===== src/rtl/matrix_pkg.sv =====
// Shared geometry and scan state encoding for the 6x6 glyph matrix driver.
package matrix_pkg;
  localparam int MATRIX_ROWS = 6;
  localparam int MATRIX_COLS = 6;
  localparam int IMG_W       = MATRIX_ROWS * MATRIX_COLS;
  localparam int ROW_W       = $clog2(MATRIX_ROWS);

  typedef enum logic {
    BLANK = 1'b0,
    DRIVE = 1'b1
  } scan_state_t;

  function automatic logic [MATRIX_ROWS-1:0] row_onehot(input logic [ROW_W-1:0] r);
    return MATRIX_ROWS'(1) << r;
  endfunction
endpackage


===== src/rtl/glyph_matrix_scan_timer.sv =====
// Phase counter that wraps to 0 after len cycles and flags its last cycle; tc is combinational, no backpressure.
module scan_timer #(
  parameter int CNT_W = 5
) (
  input  logic             clk,
  input  logic             rst,
  input  logic [CNT_W-1:0] len,
  output logic [CNT_W-1:0] cnt,
  output logic             tc
);
  assign tc = (cnt == len - CNT_W'(1));

  always_ff @(posedge clk) begin
    if (rst) begin
      cnt <= '0;
    end else if (tc) begin
      cnt <= '0;
    end else begin
      cnt <= cnt + CNT_W'(1);
    end
  end
endmodule


===== src/rtl/glyph_matrix_scan.sv =====
// Row-multiplexed 6x6 LED driver: one registered cycle from FSM state to pins, free-running (no backpressure).
// Optional MATRIX_PWM_EN adds a brightness input that gates columns by duty within each dwell.
module glyph_matrix_scan
  import matrix_pkg::*;
#(
  parameter int DWELL_CYCLES   = 16,
  parameter int BLANK_CYCLES   = 2,
  parameter int ROW_ACTIVE_LOW = 0,
  parameter int COL_ACTIVE_LOW = 0
) (
  input  logic                   clk,
  input  logic                   rst,
  input  logic [IMG_W-1:0]       img,
`ifdef MATRIX_PWM_EN
  input  logic [3:0]             brightness,
`endif
  output logic [MATRIX_ROWS-1:0] row_sel,
  output logic [MATRIX_COLS-1:0] col_drv,
  output logic                   frame_start
);
  localparam int MAX_LEN = (DWELL_CYCLES > BLANK_CYCLES) ? DWELL_CYCLES : BLANK_CYCLES;
  // At least 4 bits so the PWM compare can always look at cnt[3:0].
  localparam int CNT_W   = ($clog2(MAX_LEN + 1) < 4) ? 4 : $clog2(MAX_LEN + 1);
  localparam logic [MATRIX_ROWS-1:0] ROW_IDLE = (ROW_ACTIVE_LOW != 0) ? '1 : '0;
  localparam logic [MATRIX_COLS-1:0] COL_IDLE = (COL_ACTIVE_LOW != 0) ? '1 : '0;

  scan_state_t            state;
  scan_state_t            state_nxt;
  logic [ROW_W-1:0]       row;
  logic [CNT_W-1:0]       cnt;
  logic [CNT_W-1:0]       len;
  logic                   tc;
  logic                   load;
  logic [IMG_W-1:0]       shadow;
  logic [MATRIX_ROWS-1:0] row_act;
  logic [MATRIX_COLS-1:0] col_act;
`ifdef MATRIX_PWM_EN
  logic [3:0]             brightness_q;
`endif

  assign len  = (state == BLANK) ? CNT_W'(BLANK_CYCLES) : CNT_W'(DWELL_CYCLES);
  assign load = (state == BLANK) && (row == '0) && (cnt == '0);

  scan_timer #(.CNT_W(CNT_W)) u_timer (
    .clk (clk),
    .rst (rst),
    .len (len),
    .cnt (cnt),
    .tc  (tc)
  );

  always_ff @(posedge clk) begin
    if (rst) begin
      state <= BLANK;
    end else begin
      state <= state_nxt;
    end
  end

  always_comb begin
    state_nxt = state;
    if (tc) begin
      state_nxt = (state == BLANK) ? DRIVE : BLANK;
    end
  end

  // Shadow capture happens only at the top of a frame, so a frame never tears.
  always_ff @(posedge clk) begin
    if (rst) begin
      row         <= '0;
      shadow      <= '0;
      frame_start <= 1'b0;
`ifdef MATRIX_PWM_EN
      brightness_q <= '0;
`endif
    end else begin
      frame_start <= load;
      if (load) begin
        shadow <= img;
`ifdef MATRIX_PWM_EN
        brightness_q <= brightness;
`endif
      end
      if (state == DRIVE && tc) begin
        row <= (row == ROW_W'(MATRIX_ROWS - 1)) ? '0 : row + ROW_W'(1);
      end
    end
  end

  always_comb begin
    row_act = '0;
    col_act = '0;
    if (state == DRIVE) begin
      row_act = row_onehot(row);
      for (int r = 0; r < MATRIX_ROWS; r++) begin
        if (row == ROW_W'(r)) begin
          col_act = shadow[r*MATRIX_COLS +: MATRIX_COLS];
        end
      end
`ifdef MATRIX_PWM_EN
      if (cnt[3:0] >= brightness_q) begin
        col_act = '0;
      end
`endif
    end
  end

  always_ff @(posedge clk) begin
    if (rst) begin
      row_sel <= ROW_IDLE;
      col_drv <= COL_IDLE;
    end else begin
      row_sel <= row_act ^ ROW_IDLE;
      col_drv <= col_act ^ COL_IDLE;
    end
  end
endmodule


===== config.mk =====
export PLATFORM = ihp-sg13g2
export DESIGN_NAME = glyph_matrix_scan
export DESIGN_NICKNAME = d
export VERILOG_FILES = /design/src/rtl/matrix_pkg.sv /design/src/rtl/glyph_matrix_scan_timer.sv /design/src/rtl/glyph_matrix_scan.sv
export SDC_FILE = /design/constraint.sdc
export NUM_CORES = 1
export LEC_CHECK = 0
export BUFFER_PORTS_ARGS = -buffer_cell sg13g2_buf_2
export CAP_MARGIN = 20
export CORE_UTILIZATION = 35
export CTS_CLUSTER_DIAMETER = 30
export CTS_CLUSTER_SIZE = 7
export DETAILED_ROUTE_END_ITERATION = 10
export GPL_ROUTABILITY_DRIVEN = 0
export SLEW_MARGIN = 20
export SYNTH_ARGS = -nofsm -noshare
export SYNTH_HDL_FRONTEND = slang
export SYNTH_SLANG_ARGS = --single-unit

===== constraint.sdc =====
create_clock -name clk -period 0.9 [get_ports clk]
set_input_delay 0 -clock clk [delete_from_list [all_inputs] [get_ports clk]]
set_output_delay 0 -clock clk [all_outputs]
set_load 0.01 [all_outputs]

Word-level counts from Yosys, hierarchy flattened
Index checks and enable logic that the tools add are counted.
{"block": "word_totals", "reg_bits": 58, "latchBits": 0, "ramBits": 0, "mem_bits_ro": 0, "input_bits": 38, "out_inout_bits": 13, "wordCells": 34, "mem_count": 0}
{"block": "classes", "addsub": 3, "mul": 0, "div": 0, "order_cmp": 0, "n_eq_ne": 6, "shifts": 1, "mux": 9, "bitwise_logic": 1, "n_reduce_logical": 7}
{"cell": "$mux 6", "count": 6}
{"cell": "$eq 3x2->1 const B", "count": 2}
{"cell": "$eq 3x3->1 const B", "count": 2}
{"cell": "$shl 1x3->6 const A", "count": 1}
{"cell": "$add 5x1->5 const B", "count": 1}
{"cell": "$eq 5x5->1", "count": 1}
{"cell": "$logic_not 5->1", "count": 1}
{"cell": "$mux 5", "count": 1}
{"cell": "$sub 5x1->5 const B", "count": 1}
{"cell": "$reduce_or 2->1", "count": 2}
{"cell": "$add 3x1->3 const B", "count": 1}
{"cell": "$eq 3x1->1 const B", "count": 1}
{"cell": "$logic_and 1x1->1", "count": 3}
{"cell": "$logic_not 3->1", "count": 1}
{"cell": "$mux 3", "count": 1}
{"cell": "$mux 1", "count": 1}
{"cell": "$not 1->1", "count": 1}

Longest topological paths before layout
Gate-level depths: netlist of run 1.
{"block": "depth", "word_depth": 7, "ltp_mapped": 7, "depth_no_buf": 4}

Modules after synthesis
From an unflattened synthesis of run 1, not the netlist that was laid out.
{"block": "unflattened", "hier_cells": 293, "hier_area_um2": 5435.6}
{"module": "glyph_matrix_scan", "n_inst": 1, "cells_each": 251, "area_per_inst_um2": 4798.8, "seq_area_each_um2": 2596.4}
{"module": "scan_timer", "n_inst": 1, "cells_each": 42, "area_per_inst_um2": 636.9, "seq_area_each_um2": 244.9}

Least setup slack after synthesis of run 1
No wires, ideal clock.
{"block": "synth_timing", "path_kind": "reg-to-reg", "startpoint": "reg u_timer.cnt[1]", "endpoint": "reg shadow[10]", "setup_ps": 128, "arrival_ps": 789, "required_ps": 772, "slack_ps": -17, "stages_incl_launch_ff": 7, "n_path_buf": 2, "synth_period_minus_slack_ps": 917, "cell_sequence": "dfrbpq_1 -> nor4_2 -> and3_1 -> buf_8 -> buf_16 -> nand2_2 -> a21oi_2"}
{"block": "synth_via", "elab_chain_cells": 2}
{"item": "start: declaration", "line": "glyph_matrix_scan_timer.sv:8", "rtl": "output logic [CNT_W-1:0] cnt,"}
{"item": "start signal: assignment", "line": "glyph_matrix_scan_timer.sv:19", "rtl": "cnt <= cnt + CNT_W'(1);"}
{"item": "$logic_not 5->1", "line": "glyph_matrix_scan.sv:42", "rtl": "assign load = (state == BLANK) && (row == '0) && (cnt == '0);"}
{"item": "$logic_and 1x1->1", "line": "glyph_matrix_scan.sv:42"}
{"item": "end signal: assignment", "line": "glyph_matrix_scan.sv:79", "rtl": "shadow <= img;"}
{"item": "end: declaration", "line": "glyph_matrix_scan.sv:34", "rtl": "logic [IMG_W-1:0] shadow;"}
No other way between the ends.
A chain may end at the register's enable or synchronous reset.

Final worst setup path of run 1
{"block": "layout_timing", "startpoint": "reg state", "endpoint": "reg shadow[17]"}
{"block": "layout_via", "elab_chain_cells": 3}
{"item": "start: declaration", "line": "glyph_matrix_scan.sv:27", "rtl": "scan_state_t state;"}
{"item": "start signal: assignment", "line": "glyph_matrix_scan.sv:56", "rtl": "state <= state_nxt;"}
{"item": "$not 1->1 (no line)"}
{"item": "$logic_and 1x1->1 (2 in series)", "line": "glyph_matrix_scan.sv:42"}
No other way between the ends.

==> results of run 1 <==
## layout by cell type (no fill, tap or decap), types with 2 or more instances in the layout
cell type / n
dfrbpq_1: 54
o21ai_1: 7
xnor2_1: 2
a22oi_1: 2
nand3b_1: 2
a21oi_1: 16
nor2_2: 3
buf_16: 2
nor2_1: 6
and2_1: 3
buf_2: 59
nor3_2: 4
nor3_1: 3
buf_4: 2
dfrbpq_2: 4
nand2b_1: 5
mux4_1: 4
nor4_1: 2
nand2b_2: 2
dlygate4sd3_1: 37
nand2_2: 48
xor2_1: 2
buf_8: 29
inv_1: 8
nand3_1: 2
nand2_1: 33
and3_1: 2
buf_1: 36
a21oi_2: 33
mux2_1: 4
tiehi: 58
## final cells by class
class	instances	area (sq um)	share of cell area, %
multi-input cells	192	2210	28.6
repair buffers	139	1750	22.6
inverters	2	10.9	0.141
flip-flops and latches	58	2850	36.8
clock inverters	6	32.7	0.422
tie cells	58	421	5.44
clock buffers	26	457	5.91
## repair_timing
item / in CTS / in global routing
setup buffers: 2 / 0
pin swaps: 6 / 9
gates resized for setup: 19 / 33
endpoints found under the hold margin: 39 / 0
hold buffers: 37 / 0
cloned: 0 / 0
endpoints found under the setup margin: 47 / 53
## power groups by stage
| stage | Combinational [mW] | Clock, mW | Sequential [mW] |
|---|---|---|---|
| after global placement | 0.722 | 0 | 3.82 |
| after floorplan | 0.528 | 0 | 3.82 |
| after global routing | 1.03 | 2.41 | 3.81 |
| final | 0.939 | 2.25 | 3.80 |
| after detailed placement | 0.733 | 0 | 3.83 |
| after CTS | 0.911 | 2.29 | 3.80 |
## final timing paths
kind	from	end	slack, ns	cells after the start
min	rst	u_timer.cnt[4]$_SDFF_PP0_	0.21	3
max reg2reg	state$_SDFFE_PP0P_	shadow[17]$_SDFFE_PP0P_	-0.14	7
min reg2reg	shadow[28]$_SDFFE_PP0P_	shadow[28]$_SDFFE_PP0P_	0.30	2
max	state$_SDFFE_PP0P_	shadow[17]$_SDFFE_PP0P_	-0.14	7
## routing by layer
layer   global-route usage (%)  share of wire [%]  vias up
Metal1                       -                  -     1319
Metal3                    8.78                 40       42
Metal4                   0.110                2.1        0
Metal5                       0                  0        -
Metal2                    13.9                 57     1022
## cell families after synthesis
family	Yosys count	share of synthesized area, %
XOR/XNOR	4	1.10
buffers and inverters	20	6.04
other	1	0.138
multiplexers	9	4.63
AO/OA/AOI/OAI	58	13.2
flip-flops	58	54.1
AND/OR/NAND/NOR	121	20.8
## metrics by stage
stage,total power [mW],utilization (%)
2_1_floorplan,4.35,-
3_3_place_gp,4.54,43.0
3_5_place_dp,4.56,43.0
4_1_cts,7.00,51.3
5_1_grt,7.25,52.4
6_report,6.99,52.4
## registers in the layout, summed over array words and instances, names as in the netlist
| register | cells |
|---|---|
| frame_start | 1 |
| row_sel | 6 |
| row | 3 |
| u_timer.cnt | 5 |
| state | 1 |
| shadow | 36 |
| col_drv | 6 |
## worst reg2reg max path: stages, from the launching register on
cell      delay (ns)
dfrbpq_2        0.19
nor4_2          0.18
buf_1           0.11
nand3_1         0.11
buf_8           0.13
buf_8           0.09
nand2_1         0.05
a21oi_2         0.05
==> reports/metrics.yaml, run 1 <==
ir_drop_mv: 26.1
die_w_microns: 158
crit_family: "simple AND/OR/NAND/NOR gates"
p_switching_mw: 1.28
numClockSinks: 58
max_slew.worst_pin.slew_ns: 0.231
slew_headroom_pct: 90.8
cts_root_buffer: "buf_4"
via_per_inst: 4.95
report.final.slew_viol_count: 0
fin_setup_tns_ns: -4.53
finClkSkew_ns: 0.00238
place_area_sq_um: 6340
n_antenna_cell: 0
violations: "max-fanout violations, negative setup slack"
final_area_sq_um: 7730
wl_metal4_microns: 207
place_inst: 410
drt-total-wl_microns: 9730
yosys-top-cells-area: "dfrbpq_1 54%, a21oi_2 8.3%, nand2_1 7.0%"
path_cells: "nor4_2, buf_1, nand3_1, buf_8, buf_8, nand2_1, a21oi_2"
htreeDepth: 4
via_count: 2383
grt_pass1_wl_microns: 15400
hold_viol: 0
cp-end-kind: "flip-flop"
total_leakage_power_nw: 497
start_util_pct: 35.6
p_per_area_nw_per_um2: 904
power_switching_share_pct: 18.3
synth_common_cells: "58 x dfrbpq_1, 51 x nand2_1, 30 x a21oi_2, 30 x nand2_2, 19 x a21oi_1"
nWellTaps: 0
p_int_mw: 5.71
die_area_sq_um: 24800
syn_area_sq_um: 5260
finalSetupViolCount: 39
cp_max_fo: 8
cts_tree: "built"
fin_crit_sh_pct: 115
holdWs_ns: 0.208
clk_pin_slew_worst_paths_ns: 0.03
drtPass1Iterations: 4
ys_seq_area_share_pct: 54.1
ys_types: 34
wl_metal2_microns: 5590
layout.nets: 506
cp_data_arrival_time_ns: 1.24
dp_hpwl_microns: 7230
grt_use_total_pct: 5.55
combPwrFrac_pct: 13.4
area_growth_pct: 47.1
min_period_ns: 1.04
synth_top_flop_cell: "dfrbpq_1"
antenna_found_initial: 0
yosys_warnings: 1
hold_path_class: "in -> reg"
critical_path_class: "reg -> reg"
core-area_sq_um: 14700
worst_setup_path_start_kind: "flip-flop"
synthCells: 271
path_buf_inv: 3
drive_gt1_share_pct: 39.1
wl_per_cell_microns: 20.2
cp_common_cell: "buf_8"
drc_errors: 0
fp.dieH_microns: 158
grt_max_degree: 17
timing.fmax_mhz: 966
pwr-share-seq_pct: 54.4
maxCapViolCount: 0
setup_slack_ns: -0.135
rows: 32
power.clock.fraction_pct: 32.2
metal3_length_microns: 3940
syn_avg_cell_area_sq_um: 19.4
rsz0062_at_grt: "true"
drt_iter0_drc: 63
grt_pass1_vias: 2587
outcome: "finished with violations"
ioPinCount: 51
yosysMostFrequentCell: "dfrbpq_1"
fillers: 822
synth-seq-cells: 58
stdcell_count: 481
yosysTopAreaCellShare_pct: 54.1
cpMaxStageDelayCell: "dfrbpq_2"
pre_cts_ws_ns: -0.118
cts_buffers: 17
clock_path_buffers: 2
max_stage_delay_ns: 0.19
fanout_violations: 1
synth_area_leader_cell: "dfrbpq_1"
required_ns: 1.10
overflow: 0
clk_latency_ns: 0.33
ant_nets: 0
portBuffers: 50
Power figures use the tool's default switching activity.
==> run 2, diff against run 1 <==
SYNTH_HIERARCHICAL = 1   (was unset)
==> run 2 against run 1 <==
Net effect: the run still ends with max-fanout violations, negative setup slack unresolved; synthesized cell count grew 8.1%; die area grew 2.7%; worst hold slack gained 0.0051 ns; sequential cell count is the same; fmax shrank 19%; clock skew grew 0.0019 ns; largest cell class unchanged.
==> reports/metrics.yaml, run 2 <==
outcome: "finished with violations"  # unchanged
violations: "max-fanout violations, negative setup slack"  # unchanged
critical_path_class: "reg -> reg"  # unchanged
drt-total-wl_microns: 10600  # was 9730 microns
syn_area_sq_um: 5440  # was 5260 sq um
nWellTaps: 0  # unchanged
drive_gt1_share_pct: 35.3  # was 39.1%
power_switching_share_pct: 18.7  # was 18.3%
report.final.slew_viol_count: 0  # unchanged
worst_setup_path_start_kind: "flip-flop"  # unchanged
place_inst: 457  # was 410
finClkSkew_ns: 0.00425  # was 0.00238 ns
grt_pass1_vias: 2791  # was 2587
drt_iter0_drc: 88  # was 63
largestRegisters: "shadow (36), col_drv (6), row_sel (6)"  # unchanged
ioPinCount: 51  # unchanged
hold_path_class: "in -> reg"  # unchanged
finalSetupViolCount: 57  # was 39
synth_top_flop_cell: "dfrbpq_1"  # unchanged
overflow: 0  # unchanged
synthCells: 293  # was 271
ys_types: 36  # was 34
via_count: 2651  # was 2383
via_per_inst: 4.87  # was 4.95
yosysMostFrequentCell: "dfrbpq_1"  # unchanged
layout_commonest_cell: "buf_2"  # unchanged
cts_buffers: 17  # unchanged
whs_path_depth: 4  # was 3
fp.dieH_microns: 160  # was 158 microns
start_util_pct: 36.1  # was 35.6%
clk_latency_ns: 0.33  # about the same
p_int_mw: 5.80  # was 5.71 mW
final_cell_mix: "60 x buf_2, 58 x buf_1, 58 x tiehi"  # was 59 x buf_2, 58 x tiehi, 54 x dfrbpq_1
ant_nets: 0  # unchanged
rr_worst_depth: 8  # was 7
maxCapViolCount: 0  # unchanged
portBuffers: 50  # unchanged
drtPass1Iterations: 4  # unchanged
n_antenna_cell: 0  # unchanged
p_switching_mw: 1.33  # was 1.28 mW
largest_reg_flops: 36  # unchanged
hold_viol: 0  # unchanged
rows: 32  # unchanged
synth_common_cells: "58 x dfrbpq_1, 49 x nand2_1, 30 x a21oi_2, 30 x nand2_2, 15 x a21oi_1"  # was 58 x dfrbpq_1, 51 x nand2_1, 30 x a21oi_2, 30 x nand2_2, 19 x a21oi_1
drc_errors: 0  # unchanged
total_leakage_power_nw: 487  # was 497 nW
fin_setup_tns_ns: -12.58  # was -4.53 ns
cp_max_fo: 4  # was 8
htreeDepth: 4  # unchanged
area_growth_pct: 52.5  # was 47.1%
ys_seq_area_share_pct: 52.3  # was 54.1%
grt_pass1_wl_microns: 17100  # was 15400 microns
cts_tree: "built"  # unchanged
die_area_sq_um: 25500  # was 24800 sq um
grt_max_degree: 17  # unchanged
max_slew.worst_pin.slew_ns: 0.243  # was 0.231 ns
die_w_microns: 160  # was 158 microns
wl_per_cell_microns: 19.4  # was 20.2 microns
grt_use_total_pct: 5.89  # was 5.55%
ir_drop_mv: 19.4  # was 26.1 mV
p_per_area_nw_per_um2: 860  # was 904 nW/um^2
stdcell_count: 544  # was 481
fin_crit_sh_pct: 142  # was 115%
timing.fmax_mhz: 785  # was 966 MHz
core-area_sq_um: 15000  # was 14700 sq um
syn_avg_cell_area_sq_um: 18.6  # was 19.4 sq um
final_area_sq_um: 8290  # was 7730 sq um
cp-end-kind: "flip-flop"  # unchanged
antenna_found_initial: 0  # unchanged
reg2reg_setup_slack_ns: -0.37  # was -0.14 ns
dp_hpwl_microns: 7920  # was 7230 microns
cts_root_buffer: "buf_4"  # unchanged
place_area_sq_um: 6720  # was 6340 sq um
yosysTopAreaCellShare_pct: 52.3  # was 54.1%
cp_data_arrival_time_ns: 1.48  # was 1.24 ns
power.clock.fraction_pct: 31.6  # was 32.2%
clock_path_buffers: 2  # unchanged
required_ns: 1.11  # was 1.10 ns
yosys_warnings: 4  # was 1
synth_area_leader_cell: "dfrbpq_1"  # unchanged
yosys-top-cells-area: "dfrbpq_1 52%, a21oi_2 8.0%, nand2_1 6.5%"  # was dfrbpq_1 54%, a21oi_2 8.3%, nand2_1 7.0%
min_period_ns: 1.27  # was 1.04 ns
synth-seq-cells: 58  # unchanged
setup_slack_ns: -0.375  # was -0.135 ns
clk_pin_slew_worst_paths_ns: 0.03  # about the same
numClockSinks: 58  # unchanged
layout.nets: 570  # was 506
rsz0062_at_grt: "true"  # unchanged
fanout_violations: 1  # unchanged
slew_headroom_pct: 90.3  # was 90.8%
pwr-share-seq_pct: 53.2  # was 54.4%
total_power_mw: 7.13  # was 6.99 mW
combPwrFrac_pct: 15.2  # was 13.4%
top_register: "shadow"  # unchanged
## run 2: changes by cell type in the layout (fill, tap and decap cells not counted), sizes merged, moves of 4 or more
cell	previous run	this run
nor2b	1	5
a22oi	2	8
buf	128	155
or2	1	6
tielo	0	14
nor3	7	3
a21oi	49	45
## run 2: stage by stage
step                hold slack, ns  setup slack, ns  util (%)
floorplan                   0.0558           -0.335         -
global placement             0.173           -0.276      44.7
detailed placement           0.175           -0.303      44.7
CTS                          0.199           -0.290      54.7
global route                 0.194           -0.430      55.1
finish                       0.214           -0.375      55.1
## run 2: power by group through the flow
| stage | registers, mW | logic, mW | clock network, mW |
|---|---|---|---|
| finish | 3.79 | 1.09 | 2.25 |
| global route | 3.81 | 1.18 | 2.43 |
| CTS | 3.79 | 1.04 | 2.30 |
| detailed placement | 3.82 | 0.752 | 0 |
| global placement | 3.81 | 0.742 | 0 |
| floorplan | 3.80 | 0.563 | 0 |
## run 2: logic make-up after synthesis
logic type | count (synthesis) | share of synthesized area [%]
flops | 58 | 52.3
xor+xnor | 7 | 1.87
compound gates | 63 | 13.9
buf+inv | 21 | 5.67
other cells | 3 | 0.401
simple gates | 131 | 21.8
mux | 10 | 4.07
## run 2: final cells by class
type | instances | area [sq um]
fill | 812 | 6750
sequential | 58 | 2850
multi-input combinational | 211 | 2380
timing repair buffer | 167 | 2020
tie | 72 | 523
clock buffer | 25 | 450
clock inverter | 6 | 32.7
inverter | 5 | 32.7
## run 2: final timing paths
kind / from / end
worst min register to register: shadow[18]$_SDFFE_PP0P_ / shadow[18]$_SDFFE_PP0P_
worst max register to register: state$_SDFFE_PP0P_ / row[2]$_SDFFE_PP0P_
worst max-delay path: state$_SDFFE_PP0P_ / row[2]$_SDFFE_PP0P_
worst min-delay path: img[19] / shadow[19]$_SDFFE_PP0P_
## run 2: what timing repair did
action,4_1_cts,5_1_grt
hold buffers,37,0
setup buffers,17,4
endpoints found under the setup margin,54,57
gates cloned,0,0
gates resized for setup,51,12
pin swaps,24,4
endpoints found under the hold margin,37,0
## run 2: per-layer routing
layer / routed length, microns / part of all wire, % / vias to the layer above / GRT usage, %
Metal1: - / - / 1460 / -
Metal2: 5870 / 55 / 1141 / 15.4
Metal3: 4320 / 41 / 50 / 8.94
Metal4: 387 / 3.7 / 0 / 0
Metal5: 0 / 0 / - / 0
## run 2: worst max-delay path, stage by stage, from the launching register on
cell	delay, ns
dfrbpq_2	0.21
inv_4	0.03
or3_1	0.15
nor4_2	0.13
nand3b_1	0.12
and2_1	0.12
nand3_1	0.16
o21ai_1	0.12
nor2b_1	0.11
==> run 3, diff against run 2 <==
CELL_PAD_IN_SITES_DETAIL_PLACEMENT = 1   (was unset)
CELL_PAD_IN_SITES_GLOBAL_PLACEMENT = 1   (was unset)
PLACE_DENSITY_LB_ADDON = 0.1   (was unset)
REMOVE_ABC_BUFFERS = 1   (was unset)
==> run 3 against run 2 <==
Net effect: the run still ends with max-fanout violations, negative setup slack unresolved; fmax grew 3.1%; highest routed layer unchanged; largest cell class unchanged; die area is the same; cell area shrank 0.33%; worst setup slack gained 0.038 ns; worst hold slack lost 0.0016 ns; sequential cell count is the same; wire length grew 5.9%; cell count shrank 3.1%; utilization shrank 0.18 points; count of clock-buffer cells in the layout shrank 8.
==> reports/metrics.yaml, run 3 (synthesized netlist as in run 2, its figures left out) <==
fillers: 996  # was 812
rr_worst_depth: 9  # was 8
grt_pass1_vias: 2914  # was 2791
grt_use_total_pct: 6.26  # was 5.89%
drt-total-wl_microns: 11200  # was 10600 microns
min_from: "img[29]"  # was img[19]
hold_viol: 0  # unchanged
cp-endpoint: "row[1]$_SDFFE_PP0P_"  # was row[2]$_SDFFE_PP0P_
ir_drop_mv: 31.6  # was 19.4 mV
critical_path_class: "reg -> reg"  # unchanged
die_w_microns: 160  # unchanged
fp.dieH_microns: 160  # unchanged
largest_reg_flops: 36  # unchanged
layout.nets: 561  # was 570
multi_input_area_sq_um: 2360  # was 2380 sq um
cts_root_buffer: "buf_4"  # unchanged
htreeDepth: 4  # unchanged
numClockSinks: 58  # unchanged
layout_commonest_cell: "buf_2"  # unchanged
finClkSkew_ns: 0.00562  # was 0.00425 ns
maxCapViolCount: 0  # unchanged
core-area_sq_um: 15000  # unchanged
overflow: 0  # unchanged
min_period_ns: 1.24  # was 1.27 ns
pre_cts_ws_ns: -0.382  # was -0.303 ns
setup_slack_ns: -0.337  # was -0.375 ns
violations: "max-fanout violations, negative setup slack"  # unchanged
start_util_pct: 36.1  # unchanged
startpoint: "state$_SDFFE_PP0P_"  # unchanged
p_per_area_nw_per_um2: 855  # was 860 nW/um^2
max_slew.worst_pin.slew_ns: 0.251  # was 0.243 ns
nWellTaps: 0  # unchanged
dp_hpwl_microns: 8260  # was 7920 microns
fanout_violations: 1  # unchanged
top_register: "shadow"  # unchanged
die_area_sq_um: 25500  # unchanged
outcome: "finished with violations"  # unchanged
total_leakage_power_nw: 441  # was 487 nW
drc_errors: 0  # unchanged
rows: 32  # unchanged
clk_pin_slew_worst_paths_ns: 0.03  # about the same
cts_tree: "built"  # unchanged
via_per_inst: 4.74  # was 4.87
reg2reg_setup_slack_ns: -0.34  # was -0.37 ns
wl_per_cell_microns: 21.2  # was 19.4 microns
cp_max_fo: 4  # unchanged
drt_iter0_drc: 107  # was 88
portBuffers: 50  # unchanged
rsz0062_at_grt: "true"  # unchanged
r2r-start: "state$_SDFFE_PP0P_"  # unchanged
cp-end-kind: "flip-flop"  # unchanged
ant_nets: 0  # unchanged
slew_headroom_pct: 90.0  # was 90.3%
timing.fmax_mhz: 809  # was 785 MHz
n_antenna_cell: 0  # unchanged
place_area_sq_um: 6760  # was 6720 sq um
required_ns: 1.10  # was 1.11 ns
clk_latency_ns: 0.33  # about the same
drtPass1Iterations: 4  # unchanged
largestRegisters: "shadow (36), col_drv (6), row_sel (6)"  # unchanged
area_growth_pct: 52.0  # was 52.5%
clock_path_buffers: 2  # unchanged
final_area_sq_um: 8260  # was 8290 sq um
fin_setup_tns_ns: -11.59  # was -12.58 ns
hold_path_class: "in -> reg"  # unchanged
cp_data_arrival_time_ns: 1.44  # was 1.48 ns
fin_crit_sh_pct: 137  # was 142%
r2r-end: "row[1]$_SDFFE_PP0P_"  # was row[2]$_SDFFE_PP0P_
final_cell_mix: "62 x buf_2, 58 x tiehi, 57 x dfrbpq_1"  # was 60 x buf_2, 58 x buf_1, 58 x tiehi
finalSetupViolCount: 54  # was 57
report.final.slew_viol_count: 0  # unchanged
grt_max_degree: 17  # unchanged
ff_latch_area_sq_um: 2840  # was 2850 sq um
drive_gt1_share_pct: 35.9  # was 35.3%
cts_buffers: 17  # unchanged
antenna_found_initial: 0  # unchanged
via_count: 2498  # was 2651
worst_setup_path_start_kind: "flip-flop"  # unchanged
grt_pass1_wl_microns: 18100  # was 17100 microns
ioPinCount: 51  # unchanged
run 3: per-stage QoR:
step	total power, mW	hold WS [ns]	util [%]	std cells
final	7.07	0.212	55.0	527
after global routing	7.35	0.180	55.0	527
after CTS	7.11	0.194	54.7	525
after detailed placement	4.59	0.168	44.9	460
after global placement	4.57	0.166	44.9	460
after floorplan	4.21	0.0499	-	346
run 3: what timing repair did:
item                                    in CTS  in global routing
setup buffers                                6                  3
hold endpoints to repair                    37                  0
pin swaps                                   31                 10
gates resized for setup                     46                  8
endpoints found under the setup margin      57                 57
hold buffers                                37                  0
run 3: metal layers:
metal   routed length, microns  global-route usage (%)  vias up
Metal1                       -                       -     1433
Metal2                    6680                    16.3     1055
Metal3                    4480                    9.57       10
Metal4                      40                       0        0
Metal5                       0                       0        -
run 3: how the worst min path moves through the flow:
stage	to	slack, ns	cells past startpoint
2_1_floorplan	shadow[0]$_SDFFE_PP0P_	0.05	1
3_3_place_gp	shadow[3]$_SDFFE_PP0P_	0.17	3
3_5_place_dp	shadow[34]$_SDFFE_PP0P_	0.17	3
4_1_cts	shadow[3]$_SDFFE_PP0P_	0.19	4
5_1_grt	shadow[1]$_SDFFE_PP0P_	0.18	4
6_report	shadow[29]$_SDFFE_PP0P_	0.21	4
run 3: power breakdown:
part / internal, mW / switching, mW / total, mW
Clock: 1.36 / 0.767 / 2.12
Sequential: 3.72 / 0.0599 / 3.78
Combinational: 0.681 / 0.479 / 1.16
Total: 5.76 / 1.31 / 7.07
run 3: critical path, stage by stage (launching register included):
cell and delay, ns:
dfrbpq_1 0.19, buf_2 0.08, xnor2_1 0.13, nand4_1 0.14, nand3b_1 0.08, and2_1 0.11, nand3_1 0.15, nor3_1 0.12
a21oi_1 0.06, nor2_1 0.05
run 3: layout make-up:
cell class,count,share of cell area [%]
Clock buffer,17,4.74
Clock inverter,6,0.395
Inverter,5,0.351
Multi-Input combinational cell,211,28.6
Sequential cell,58,34.4
Tie cell,72,6.32
Timing Repair Buffer,158,25.2
